$ cat config.mk
export PLATFORM = ihp-sg13g2
export DESIGN_NAME = mem_lsu
export DESIGN_NICKNAME = d
export VERILOG_FILES = /design/src/rtl/mem_lsu.sv
export SDC_FILE = /design/constraint.sdc
export NUM_CORES = 1
export LEC_CHECK = 0
export ABC_CLOCK_PERIOD_IN_PS = 1550
export BUFFER_PORTS_ARGS = -buffer_cell sg13g2_buf_1
export CAP_MARGIN = 20
export CORE_ASPECT_RATIO = 1.5
export CORE_MARGIN = 18
export CORE_UTILIZATION = 30
export CTS_CLUSTER_SIZE = 7
export DETAILED_ROUTE_END_ITERATION = 16
export PLACE_DENSITY = 0.58
export SYNTH_ARGS = -nofsm -noshare
export SYNTH_HDL_FRONTEND = slang
export SYNTH_SLANG_ARGS = --single-unit
$ cat constraint.sdc
create_clock -name clk -period 1.55 [get_ports clk]
set_clock_uncertainty 0.1 [all_clocks]
set_input_delay 0.0775 -clock clk [delete_from_list [all_inputs] [get_ports clk]]
set_output_delay 0.0775 -clock clk [all_outputs]
set_load 0.05 [all_outputs]
$ cat src/rtl/mem_lsu.sv
// Load/store unit for the MEM stage: passes non-memory bundles straight through,
// runs one bus transfer at a time for aligned loads/stores, and flags misaligned
// accesses and bus timeouts through exc_o.
module mem_lsu #(
    parameter int ADDR_W     = 32,
    parameter int REG_AW     = 5,
    parameter int TIMEOUT    = 16,
    parameter bit BIG_ENDIAN = 1'b0
) (
    input  logic              clk,
    input  logic              rst,
    input  logic              in_valid,
    output logic              in_ready,
    input  logic [REG_AW-1:0] wd_i,
    input  logic [31:0]       wdata_i,
    input  logic              wreg_i,
    input  logic              whilo_i,
    input  logic [31:0]       hi_i,
    input  logic [31:0]       lo_i,
    input  logic [3:0]        mem_op_i,
    input  logic [ADDR_W-1:0] mem_addr_i,
    input  logic [31:0]       mem_sdata_i,
    output logic              bus_req,
    output logic              bus_we,
    output logic [ADDR_W-1:0] bus_addr,
    output logic [3:0]        bus_be,
    output logic [31:0]       bus_wdata,
    input  logic              bus_ack,
    input  logic [31:0]       bus_rdata,
    output logic              out_valid,
    output logic [REG_AW-1:0] wd_o,
    output logic [31:0]       wdata_o,
    output logic              wreg_o,
    output logic              whilo_o,
    output logic [31:0]       hi_o,
    output logic [31:0]       lo_o,
    output logic [1:0]        exc_o
);
    typedef enum logic {IDLE, WAIT} state_t;

    typedef struct packed {
        logic [REG_AW-1:0] wd;
        logic [31:0]       wdata;
        logic              wreg;
        logic              whilo;
        logic [31:0]       hi;
        logic [31:0]       lo;
    } bundle_t;

    localparam logic [1:0] SZ_B = 2'd0;
    localparam logic [1:0] SZ_H = 2'd1;
    localparam logic [1:0] SZ_W = 2'd2;
    localparam int CNT_W = (TIMEOUT > 0) ? $clog2(TIMEOUT + 1) : 1;

    state_t              state_q, state_d;
    logic [CNT_W-1:0]    cnt_q, cnt_d;
    logic                req_q, req_d;
    logic                we_q, we_d;
    logic [ADDR_W-1:0]   addr_q, addr_d;
    logic [3:0]          be_q, be_d;
    logic [31:0]         bwdata_q, bwdata_d;
    logic                ovld_q, ovld_d;
    logic [1:0]          exc_q, exc_d;
    bundle_t             out_q, out_d;
    bundle_t             pend_q, pend_d;
    logic [1:0]          psize_q, psize_d;
    logic                psext_q, psext_d;
    logic                pload_q, pload_d;
    logic [1:0]          plane_q, plane_d;

    logic                is_load, is_store, sext;
    logic [1:0]          size;
    logic                misalign;
    bundle_t             in_b;

    // Lane enables for an access of the given size at the given byte offset.
    function automatic logic [3:0] calc_be(input logic [1:0] sz, input logic [1:0] a);
        logic [3:0] le;
        case (sz)
            SZ_B:    le = 4'b0001 << a;
            SZ_H:    le = a[1] ? 4'b1100 : 4'b0011;
            default: le = 4'b1111;
        endcase
        calc_be = BIG_ENDIAN ? {le[0], le[1], le[2], le[3]} : le;
    endfunction

    // Sub-word store data is replicated so every candidate lane carries it.
    function automatic logic [31:0] store_rep(input logic [1:0] sz, input logic [31:0] d);
        case (sz)
            SZ_B:    store_rep = {4{d[7:0]}};
            SZ_H:    store_rep = {2{d[15:0]}};
            default: store_rep = d;
        endcase
    endfunction

    // Pick the addressed lane(s) out of the read word and extend to 32 bits.
    function automatic logic [31:0] load_extract(input logic [1:0] sz, input logic sx,
                                                 input logic [1:0] a, input logic [31:0] d);
        logic [1:0]  bl;
        logic        hl;
        logic [7:0]  b;
        logic [15:0] h;
        bl = BIG_ENDIAN ? ~a : a;
        hl = BIG_ENDIAN ? ~a[1] : a[1];
        b  = 8'(d >> {bl, 3'b000});
        h  = 16'(d >> {hl, 4'b0000});
        case (sz)
            SZ_B:    load_extract = {{24{sx & b[7]}}, b};
            SZ_H:    load_extract = {{16{sx & h[15]}}, h};
            default: load_extract = d;
        endcase
    endfunction

    // Decode the incoming operation into direction, size, signedness and alignment.
    always_comb begin
        is_load  = 1'b0;
        is_store = 1'b0;
        sext     = 1'b0;
        size     = SZ_W;
        case (mem_op_i)
            4'd1: begin is_load = 1'b1;  size = SZ_B; sext = 1'b1; end
            4'd2: begin is_load = 1'b1;  size = SZ_B; end
            4'd3: begin is_load = 1'b1;  size = SZ_H; sext = 1'b1; end
            4'd4: begin is_load = 1'b1;  size = SZ_H; end
            4'd5: begin is_load = 1'b1;  size = SZ_W; end
            4'd6: begin is_store = 1'b1; size = SZ_B; end
            4'd7: begin is_store = 1'b1; size = SZ_H; end
            4'd8: begin is_store = 1'b1; size = SZ_W; end
            default: ;
        endcase
        misalign = ((size == SZ_H) && mem_addr_i[0]) ||
                   ((size == SZ_W) && (mem_addr_i[1:0] != 2'b00));
        in_b = '{wd: wd_i, wdata: wdata_i, wreg: wreg_i, whilo: whilo_i, hi: hi_i, lo: lo_i};
    end

    // Next-state, bus request and result bundle for the IDLE/WAIT controller.
    always_comb begin
        state_d  = state_q;
        cnt_d    = cnt_q;
        req_d    = req_q;
        we_d     = we_q;
        addr_d   = addr_q;
        be_d     = be_q;
        bwdata_d = bwdata_q;
        ovld_d   = 1'b0;
        exc_d    = exc_q;
        out_d    = out_q;
        pend_d   = pend_q;
        psize_d  = psize_q;
        psext_d  = psext_q;
        pload_d  = pload_q;
        plane_d  = plane_q;
        case (state_q)
            IDLE: begin
                if (in_valid) begin
                    if (!(is_load || is_store)) begin
                        out_d  = in_b;
                        ovld_d = 1'b1;
                        exc_d  = 2'd0;
                    end else if (misalign) begin
                        out_d       = in_b;
                        out_d.wreg  = 1'b0;
                        out_d.whilo = 1'b0;
                        ovld_d      = 1'b1;
                        exc_d       = is_load ? 2'd1 : 2'd2;
                    end else begin
                        state_d  = WAIT;
                        cnt_d    = '0;
                        req_d    = 1'b1;
                        we_d     = is_store;
                        addr_d   = {mem_addr_i[ADDR_W-1:2], 2'b00};
                        be_d     = calc_be(size, mem_addr_i[1:0]);
                        bwdata_d = store_rep(size, mem_sdata_i);
                        pend_d   = in_b;
                        psize_d  = size;
                        psext_d  = sext;
                        pload_d  = is_load;
                        plane_d  = mem_addr_i[1:0];
                    end
                end
            end
            WAIT: begin
                if (bus_ack) begin
                    state_d = IDLE;
                    req_d   = 1'b0;
                    ovld_d  = 1'b1;
                    exc_d   = 2'd0;
                    out_d   = pend_q;
                    if (pload_q)
                        out_d.wdata = load_extract(psize_q, psext_q, plane_q, bus_rdata);
                end else if ((TIMEOUT > 0) && (cnt_q == CNT_W'(TIMEOUT - 1))) begin
                    state_d     = IDLE;
                    req_d       = 1'b0;
                    ovld_d      = 1'b1;
                    exc_d       = 2'd3;
                    out_d       = pend_q;
                    out_d.wreg  = 1'b0;
                    out_d.whilo = 1'b0;
                end else begin
                    cnt_d = cnt_q + CNT_W'(1);
                end
            end
            default: state_d = IDLE;
        endcase
    end

    // State and output registers; reset also abandons any transfer in flight.
    always_ff @(posedge clk) begin
        if (rst) begin
            state_q  <= IDLE;
            cnt_q    <= '0;
            req_q    <= 1'b0;
            we_q     <= 1'b0;
            addr_q   <= '0;
            be_q     <= '0;
            bwdata_q <= '0;
            ovld_q   <= 1'b0;
            exc_q    <= '0;
            out_q    <= '0;
            pend_q   <= '0;
            psize_q  <= '0;
            psext_q  <= 1'b0;
            pload_q  <= 1'b0;
            plane_q  <= '0;
        end else begin
            state_q  <= state_d;
            cnt_q    <= cnt_d;
            req_q    <= req_d;
            we_q     <= we_d;
            addr_q   <= addr_d;
            be_q     <= be_d;
            bwdata_q <= bwdata_d;
            ovld_q   <= ovld_d;
            exc_q    <= exc_d;
            out_q    <= out_d;
            pend_q   <= pend_d;
            psize_q  <= psize_d;
            psext_q  <= psext_d;
            pload_q  <= pload_d;
            plane_q  <= plane_d;
        end
    end

    assign in_ready  = (state_q == IDLE);
    assign bus_req   = req_q;
    assign bus_we    = we_q;
    assign bus_addr  = addr_q;
    assign bus_be    = be_q;
    assign bus_wdata = bwdata_q;
    assign out_valid = ovld_q;
    assign exc_o     = exc_q;
    assign wd_o      = out_q.wd;
    assign wdata_o   = out_q.wdata;
    assign wreg_o    = out_q.wreg;
    assign whilo_o   = out_q.whilo;
    assign hi_o      = out_q.hi;
    assign lo_o      = out_q.lo;

endmodule

==> flow_metrics.py, run 1 <==
metrics = {
    "setup_path": {
        "endpoint": "lo_o[12]$_SDFFE_PP0P_",
        "required_ns": 1.59,
        "crit_top_cell": "nor3_1",
        "crit_type": "reg -> reg",
        "slowest_stage": "dfrbpq_1",
        "cp_cell_sequence": "and3_2 > a21oi_2 > nor2_1 > buf_8 > buf_2 > buf_1 > nor3_1 > nor3_1",
        "reg2reg_from": "cnt_q[0]$_SDFFE_PP0P_",
        "regToRegSetupSlack_ns": 0.08,
        "worst-path-max-fanout": 8,
        "cpPeakStageDelay_ns": 0.22,
        "reg2reg_to": "lo_o[12]$_SDFFE_PP0P_",
        "rr_worst_depth": 8,
        "end_kind": "flop",
        "crit_start": "cnt_q[0]$_SDFFE_PP0P_",
        "cp-start-kind": "flop",
        "arrival_ns": 1.51,
    },
    "timing": {
        "fmax_ghz": 0.679,
        "setup_viol": 0,
        "setup_tns_ns": 0,
        "final_max_slew_viol_count": 0,
        "drv_fanout": 0,
        "period_share_pct": 95.0,
        "period_needed_ns": 1.47,
        "finalWorstSetupSlack_ns": 0.0782,
        "worstMarginPinSlew_ns": 0.311,
        "slew_headroom_pct": 87.6,
        "hold_viol_final": 0,
        "rsz0062_at_grt": "yes",
    },
    "finish": {
        "nFillCells": 5513,
        "diodes": 0,
        "nets": 2911,
        "layout-drive-gt1-share_pct": 6.28,
        "seqCellArea_um2": 14200,
        "area_growth_pct": 41.7,
        "fin_util_pct": 42.9,
        "multi_input_area_um2": 11000,
    },
    "synth": {
        "synth_area_leaders": "dfrbpq_1 52%, nand2_1 9.0%, a21oi_1 6.4%, a221oi_1 5.6%, nor3_1 5.6%",
        "netlist_instances": 1680,
        "synth_top_area_share_pct": 51.9,
        "yosysSeqAreaShare_pct": 51.9,
        "syn_area_um2": 27300,
        "synth_warnings": 1,
        "ys_types": 33,
        "syn_avg_cell_area_um2": 16.2,
        "synth_top_area_cell": "dfrbpq_1",
        "ys_ff_latch": 289,
    },
    "detailed_routing": {
        "drtAntennaViolNets": 0,
        "viasPerCell": 5.58,
        "vias": 15100,
        "drtIter0Drc": 908,
        "drt_pass1_iterations": 5,
        "detail_route.wl_per_cell_um": 28.6,
        "drcViolationCount": 0,
        "detail_route.wirelength_um": 77400,
    },
    "die": {
        "n_tap_cell": 0,
        "initial_utilization_pct": 30.2,
        "dieArea_um2": 114000,
        "dieWidth_um": 282,
        "core_area_um2": 90100,
        "fp-row-count": 97,
        "die_h_um": 405,
        "io-pin-count": 384,
    },
    "global_route": {
        "grt_pass1_vias": 15800,
        "grt_util_all_layers_pct": 8.75,
        "gr-total-overflow": 0,
        "antenna_found_initial": 1,
        "grt_pass1_wl_um": 116000,
        "grt_max_degree": 9,
    },
    "clock_network": {
        "htreeDepth": 3,
        "post-cts-setup-buffers": 0,
        "clk_path_buf_depth": 3,
        "cts_root_buf": "buf_16",
        "cts_tree": "built",
        "path_clk_slew_ns": 0.02,
        "numCtsBuffers": 51,
        "worstSkewPairLatency_ns": 0.28,
        "clock-sinks": 289,
    },
    "placed_design": {
        "hpwlAfterDp_um": 61800,
        "gp_congestion": 0.605,
        "portBuffers": 381,
        "pre_cts_ws_ns": -0.0475,
    },
    "min_path": {
        "hold_path.class": "in -> reg",
    },
    "power_and_ir_drop": {
        "irDropWorstVdd_v": 0.0142,
        "cellPowerDensity_nw_per_um2": 566,
        "p_switching_mw": 4.57,
        "clkPwrFrac_pct": 36.4,
        "leakagePower_nw": 3460,
        "p_comb_share_pct": 13.5,
        "p_int_mw": 17.3,
        "finalPower_mw": 21.9,
        "switching_share_pct": 20.9,
        "pwr-share-seq_pct": 50.1,
    },
    "flow_run": {
        "cap_violations": 0,
    },
    "outcome": {
        "status": "complete, no violations",
    },
}
[stage by stage]
| stage | std cells | hold WS [ns] | cell area (um2) |
|---|---|---|---|
| 2_1_floorplan | 1969 | 0.0833 | 29400 |
| 3_3_place_gp | 2477 | 0.144 | 33100 |
| 3_5_place_dp | 2477 | 0.151 | 33100 |
| 4_1_cts | 2709 | 0.00666 | 38600 |
| 5_1_grt | 2709 | 0.0185 | 38600 |
| 6_report | 2709 | 0.0657 | 38600 |
[placed cells by master, fill, tap and decap left out, drive strengths merged, types with 73 or more instances in the layout]
cell / Yosys / final
a21oi: 195 / 195
a221oi: 105 / 105
buf: 171 / 737
dfrbpq: 289 / 289
dlygate4sd3: 0 / 174
nand2: 339 / 339
nor2b: 86 / 86
nor3: 171 / 171
o21ai: 73 / 73
tiehi: 1 / 289
[sequential cells by signal, summed over array words and instances, names as in the netlist, 4 cells and up]
| signal | flops |
|---|---|
| hi_o | 32 |
| cnt_q | 5 |
| bus_addr | 30 |
| bus_wdata | 32 |
| pend_q | 103 |
| lo_o | 32 |
| wdata_o | 32 |
| bus_be | 4 |
| wd_o | 5 |
[power groups by stage]
| stage | combinational (mW) | sequential (mW) | clock [mW] |
|---|---|---|---|
| floorplan | 1.19 | 11.6 | 0 |
| global placement | 2.65 | 11.0 | 0 |
| detailed placement | 2.67 | 11.0 | 0 |
| CTS | 2.96 | 11.0 | 8.09 |
| global route | 3.22 | 11.0 | 8.36 |
| finish | 2.96 | 11.0 | 7.96 |
[Yosys cell counts]
cell type / n
a21oi_1: 192
a21oi_2: 3
xnor2_1: 1
nand2_1: 339
nor2b_2: 1
a21o_1: 36
and3_2: 2
or2_1: 3
and4_1: 1
nand2b_1: 18
or3_1: 2
tielo: 1
dfrbpq_1: 289
nor2b_1: 85
inv_1: 35
buf_1: 91
nor3_2: 3
a221oi_1: 105
a22oi_1: 21
buf_4: 19
buf_8: 29
buf_2: 32
nor4_1: 1
tiehi: 1
o21ai_1: 73
mux2_1: 16
and3_1: 3
nand3_1: 25
nor3_1: 168
nand3b_1: 2
nand4_1: 3
and2_1: 18
nor2_1: 62
[routing by layer]
layer	global-route usage (%)	up-vias	wire, um
Metal3	14.0	360	34900
Metal4	0.277	7	2490
Metal2	21.5	6897	40000
Metal1	-	7859	-
Metal5	0	-	54
[area by class of cell]
class	count	share of cell area [%]
Tie cell	291	5.47
Timing Repair Buffer	853	22.1
Multi-Input combinational cell	1183	28.5
Inverter	35	0.493
Sequential cell	289	36.7
Clock buffer	58	6.81
[how the worst min path moves through the flow]
| stage | from | end | cells past startpoint |
|---|---|---|---|
| 2_1_floorplan | mem_addr_i[10] | bus_addr[10]$_SDFFE_PP0P_ | 2 |
| 3_3_place_gp | mem_addr_i[13] | bus_addr[13]$_SDFFE_PP0P_ | 3 |
| 3_5_place_dp | mem_addr_i[28] | bus_addr[28]$_SDFFE_PP0P_ | 3 |
| 4_1_cts | bus_rdata[16] | wdata_o[16]$_SDFFE_PP0P_ | 4 |
| 5_1_grt | bus_rdata[16] | wdata_o[16]$_SDFFE_PP0P_ | 4 |
| 6_report | bus_rdata[25] | wdata_o[25]$_SDFFE_PP0P_ | 4 |
[critical path: cells and delay by family, from the launching register on]
family,cells,cell delay [ns]
buffers and inverters,3,0.42
AO/OA/AOI/OAI,1,0.08
flip-flops,1,0.22
AND/OR/NAND/NOR,4,0.50
[cells by family (layout without fill, tap and decap cells)]
kind of cell    after synthesis  count (layout)  share of synthesized area, %
other cells                   2             291                        0.0533
mux                          16              16                          1.07
flops                       289             289                          51.9
simple gates                736             736                          22.1
buf+inv                     206             946                          7.71
xor+xnor                      1               1                        0.0533
compound gates              430             430                          17.1
[timing repair]
item	in CTS	in global routing
resized for setup	0	12
hold endpoints to repair	253	0
hold buffers	174	0
endpoints found under the setup margin	0	41
No activity file was read; power rests on OpenSTA's default activity.
==> run 2, diff against run 1 <==
- ABC_CLOCK_PERIOD_IN_PS: 1550 -> 1740
- CAP_MARGIN: 20 -> 30
- clock period: 1.55 -> 1.74 ns (I/O delays scaled with it)
==> run 2 against run 1 <==
  * Wire length fell by 0.84%
  * Die area did not move
  * Largest power group unchanged
  * Highest routed layer unchanged
  * Non-clock buffer count fell by 27
==> flow_metrics.py, run 2 (same netlist as run 1, synthesis figures left out) <==
metrics = {
    "min_path": {
        "min_from": "bus_rdata[31]",
        "holdPathEnd": "wdata_o[31]$_SDFFE_PP0P_",
        "min_path_cells": 4,
        "hold_path.class": "in -> reg",
    },
    "clock_network": {
        "post-cts-setup-buffers": 0,
        "path_clk_slew_ns": 0.02,
        "clock-sinks": 289,
        "cts_root_buf": "buf_16",
        "clk_path_buf_depth": 3,
        "htreeDepth": 3,
        "worstSkewPairLatency_ns": 0.29,
        "numCtsBuffers": 51,
        "cts_tree": "built",
    },
    "detailed_routing": {
        "wl_metal3_um": 34600,
        "detail_route.wl_per_cell_um": 28.6,
        "wl_metal4_um": 1970,
        "drcViolationCount": 0,
        "vias": 15000,
        "drtAntennaViolNets": 0,
        "viasPerCell": 5.59,
        "drt_pass1_iterations": 7,
        "metal2_length_um": 40200,
        "detail_route.wirelength_um": 76800,
        "drtIter0Drc": 881,
    },
    "global_route": {
        "gr-max-usage-layer": "Metal2",
        "grt_util_all_layers_pct": 8.74,
        "gr-total-overflow": 0,
        "use_metal4_pct": 0.213,
        "antenna_found_initial": 1,
        "grt_max_degree": 9,
        "grt_pass1_vias": 15600,
        "use_metal2_pct": 21.8,
        "grt_pass1_wl_um": 115000,
        "metal3_usage_pct": 13.8,
    },
    "die": {
        "dieArea_um2": 114000,
        "fp-row-count": 97,
        "die_h_um": 405,
        "dieWidth_um": 282,
        "core_area_um2": 90100,
        "initial_utilization_pct": 30.2,
        "n_tap_cell": 0,
        "io-pin-count": 384,
    },
    "setup_path": {
        "reg2reg_to": "pend_q[38]$_SDFFE_PP0P_",
        "reg2reg_from": "state_q$_SDFF_PP0_",
        "cp-start-kind": "flop",
        "regToRegSetupSlack_ns": 0.10,
        "arrival_ns": 1.70,
        "required_ns": 1.80,
        "end_kind": "flop",
        "worst-path-max-fanout": 8,
        "rr_worst_depth": 8,
        "crit_type": "reg -> reg",
    },
    "power_and_ir_drop": {
        "cellPowerDensity_nw_per_um2": 509,
        "leakagePower_nw": 3480,
        "irDropWorstVdd_v": 0.00590,
    },
    "finish": {
        "diodes": 0,
        "design_area_um2": 38200,
        "largest-register": "pend_q",
        "largest_reg_flops": 103,
        "layout-drive-gt1-share_pct": 6.00,
        "final_common_cell": "buf_1",
        "nets": 2884,
        "area_growth_pct": 40.2,
        "final_cell_mix": "558 x buf_1, 338 x nand2_1, 289 x dfrbpq_1, 289 x tiehi, 192 x a21oi_1",
    },
    "timing": {
        "slew_headroom_pct": 84.4,
        "rsz0062_at_grt": "no",
        "period_share_pct": 94.1,
        "worstMarginPinSlew_ns": 0.392,
        "fmax_ghz": 0.611,
        "setup_tns_ns": 0,
        "final_max_slew_viol_count": 0,
        "hold_viol_final": 0,
        "setup_viol": 0,
        "drv_fanout": 0,
        "period_needed_ns": 1.64,
    },
    "placed_design": {
        "portBuffers": 381,
        "hpwlAfterDp_um": 61800,
        "gp_congestion": 0.614,
        "placed_area_um2": 32700,
    },
    "flow_run": {
        "cap_violations": 0,
    },
    "outcome": {
        "status": "complete, no violations",
    },
}
run 2: cell types whose count changed in the layout (fill, tap and decap cells not counted), sizes merged:
cell and delta:
dlygate4sd3 +1, buf -28
run 2: worst max path at each step:
stage / start / to / slack [ns] / depth (start not counted)
final: state_q$_SDFF_PP0_ / pend_q[38]$_SDFFE_PP0P_ / 0.10 / 8
after global routing: state_q$_SDFF_PP0_ / pend_q[38]$_SDFFE_PP0P_ / 0.02 / 8
after CTS: state_q$_SDFF_PP0_ / pend_q[38]$_SDFFE_PP0P_ / 0.07 / 8
after detailed placement: mem_op_i[1] / bus_addr[12]$_SDFFE_PP0P_ / 0.008 / 10
after global placement: mem_op_i[1] / bus_addr[18]$_SDFFE_PP0P_ / 0.12 / 10
after floorplan: plane_q[1]$_SDFFE_PP0P_ / wdata_o[21]$_SDFFE_PP0P_ / 0.46 / 9
run 2: through the flow:
stage | hold slack (ns) | power [mW] | cells | util (%) | setup slack [ns]
after CTS | 0.00281 | 19.5 | 2682 | 42.4 | 0.0678
final | 0.0514 | 19.4 | 2682 | 42.4 | 0.102
after global routing | 0.0139 | 20.1 | 2682 | 42.4 | 0.0150
after floorplan | 0.0928 | 11.4 | 1969 | - | 0.462
after detailed placement | 0.160 | 12.2 | 2449 | 36.3 | 0.00838
after global placement | 0.155 | 12.1 | 2448 | 36.3 | 0.121
run 2: critical path, cell delays in order (launching register included):
cell	delay, ns
dfrbpq_1	0.20
inv_1	0.14
nand2_2	0.11
a21oi_2	0.13
buf_8	0.14
buf_1	0.14
nand2_1	0.08
a21oi_1	0.08
dlygate4sd3_1	0.40
run 2: area by class of cell:
class,instances,area (um2)
multi-input combinational,1183,11000
fill,5494,51900
inverter,35,191
tie,291,2110
sequential,289,14200
clock buffer,58,2630
timing repair buffer,826,8150
run 2: what timing repair did:
action / CTS / global route
resized for setup: 0 / 3
hold buffers: 175 / 0
endpoints found under the setup margin: 0 / 13
endpoints found under the hold margin: 257 / 0
run 2: layer usage:
metal / vias up / share of wire (%)
Metal1: 7791 / -
Metal3: 326 / 45
Metal4: 2 / 2.6
Metal5: - / 0.018
Metal2: 6871 / 52
run 2: report_power, final:
| group | internal, mW | switching (mW) | total, mW |
|---|---|---|---|
| sequential | 9.60 | 0.167 | 9.76 |
| combinational | 0.941 | 1.63 | 2.57 |
| clock | 4.84 | 2.27 | 7.11 |
| total | 15.4 | 4.07 | 19.4 |
==> run 3, diff against run 2 <==
- ABC_CLOCK_PERIOD_IN_PS: 1740 -> 1800
- clock period: 1.74 -> 1.8 ns (I/O delays scaled with it)
==> run 3 against run 2 <==
  * Wire length grew 0.81%
  * Sequential share of layout area grew 0.088 points
  * Sequential cell count is the same
  * Final area shrank 0.24%
  * Combinational power shrank 4%
  * Cell count grew 0.22%
  * Worst setup slack lost 0.089 ns
  * Register-to-register slack gained 0.098 ns
==> flow_metrics.py, run 3 (same netlist as run 1, synthesis figures left out) <==
metrics = {
    "finish": {
        "area_growth_pct": 39.9,
        "fin_util_pct": 42.3,
        "final_cell_mix": "592 x buf_1, 339 x nand2_1, 289 x dfrbpq_1, 289 x tiehi, 192 x a21oi_1",
        "largest-register": "pend_q",
        "design_area_um2": 38100,
        "layout-drive-gt1-share_pct": 5.13,
        "nets": 2890,
        "largest_reg_flops": 103,
        "final_common_cell": "buf_1",
        "diodes": 0,
    },
    "setup_path": {
        "slowest_stage": "dlygate4sd3_1",
        "worst-path-max-fanout": 8,
        "cp_cell_sequence": "buf_1 > dlygate4sd3_1 > nor2b_2 > a22oi_1 > buf_1 > nand2_1 > nor3_2 > buf_2 > buf_8 > buf_8 > buf_1 > nor3_1 > nor3_1",
        "rr_worst_depth": 8,
        "cp-start-kind": "input port",
        "end_kind": "flop",
        "cpPeakStageDelay_ns": 0.40,
        "required_ns": 1.83,
        "arrival_ns": 1.81,
        "crit_type": "in -> reg",
        "crit_top_cell": "buf_1",
    },
    "die": {
        "io-pin-count": 384,
        "die_h_um": 405,
        "core_area_um2": 90100,
        "dieWidth_um": 282,
        "initial_utilization_pct": 30.2,
        "dieArea_um2": 114000,
        "fp-row-count": 97,
        "n_tap_cell": 0,
    },
    "global_route": {
        "antenna_found_initial": 1,
        "grt_pass1_vias": 15800,
        "grt_max_degree": 9,
        "grt_util_all_layers_pct": 8.76,
        "grt_pass1_wl_um": 116000,
        "gr-total-overflow": 0,
    },
    "detailed_routing": {
        "vias": 15100,
        "viasPerCell": 5.60,
        "drtAntennaViolNets": 0,
        "drcViolationCount": 0,
        "detail_route.wirelength_um": 77400,
        "detail_route.wl_per_cell_um": 28.8,
        "drtIter0Drc": 865,
        "drt_pass1_iterations": 5,
    },
    "clock_network": {
        "clk_path_buf_depth": 3,
        "clock-sinks": 289,
        "cts_root_buf": "buf_16",
        "cts_tree": "built",
        "path_clk_slew_ns": 0.02,
        "htreeDepth": 3,
        "numCtsBuffers": 51,
        "worstSkewPairLatency_ns": 0.28,
    },
    "timing": {
        "period_needed_ns": 1.79,
        "drv_fanout": 0,
        "slew_headroom_pct": 87.3,
        "period_share_pct": 99.3,
        "fmax_ghz": 0.560,
        "final_max_slew_viol_count": 0,
        "whs_ns": 0.0439,
        "hold_viol_final": 0,
        "worstMarginPinSlew_ns": 0.319,
        "setup_viol": 0,
    },
    "placed_design": {
        "portBuffers": 381,
        "hpwlAfterDp_um": 61900,
        "placed_area_um2": 32700,
        "gp_congestion": 0.621,
    },
    "power_and_ir_drop": {
        "cellPowerDensity_nw_per_um2": 493,
        "irDropWorstVdd_v": 0.0102,
        "leakagePower_nw": 3490,
    },
    "flow_run": {
        "cap_violations": 0,
    },
    "outcome": {
        "status": "complete, no violations",
    },
    "min_path": {
        "hold_path.class": "in -> reg",
        "min_path_cells": 4,
    },
}
-- run 3: area by class of cell --
type / count / area (um2)
Clock buffer: 58 / 2630
Fill cell: 5498 / 52000
Inverter: 35 / 191
Multi-Input combinational cell: 1183 / 11000
Sequential cell: 289 / 14200
Tie cell: 291 / 2110
Timing Repair Buffer: 832 / 8060
-- run 3: layer usage --
metal   track usage, %  routed length [um]  up-vias
Metal1               -                   -     7800
Metal2            21.6               39700     6881
Metal3            14.2               35600      377
Metal4          0.0300                2190        2
Metal5               0                  14        -
-- run 3: worst paths after layout --
kind                            slack, ns                     from                  endpoint
worst max-delay path                 0.01              mem_op_i[3]     lo_o[31]$_SDFFE_PP0P_
worst min-delay path                 0.04            bus_rdata[23]  wdata_o[23]$_SDFFE_PP0P_
worst max register to register       0.20  plane_q[1]$_SDFFE_PP0P_   wdata_o[2]$_SDFFE_PP0P_
worst min register to register       0.18    cnt_q[4]$_SDFFE_PP0P_     cnt_q[4]$_SDFFE_PP0P_
-- run 3: stage by stage --
step / TNS [ns] / cells / total power, mW / worst slack, ns
after global placement: 0 / 2455 / 11.7 / 0.108
after global routing: -0.0624 / 2688 / 19.4 / -0.0241
final: 0 / 2688 / 18.8 / 0.0129
after CTS: 0 / 2684 / 18.9 / 0.0411
after detailed placement: 0 / 2456 / 11.8 / 0.0195
after floorplan: 0 / 1969 / 11.0 / 0.522
-- run 3: report_power, final --
group          switching (mW)  internal, mW  total [mW]
registers               0.161          9.28        9.44
logic                    1.59         0.896        2.48
clock network            2.18          4.68        6.86
total                    3.93          14.8        18.8
-- run 3: worst max-delay path, delay by kind of cell --
family,cells,cell delay [ns]
buffers and inverters,7,1.07
AOI/OAI and AO/OA,1,0.18
and+or+nand+nor,5,0.47
-- run 3: timing repair --
item,4_1_cts,5_1_grt
hold buffers,170,0
hold endpoints to repair,251,0
gates resized for setup,0,3
endpoints found under the setup margin,0,92
setup buffers,0,4
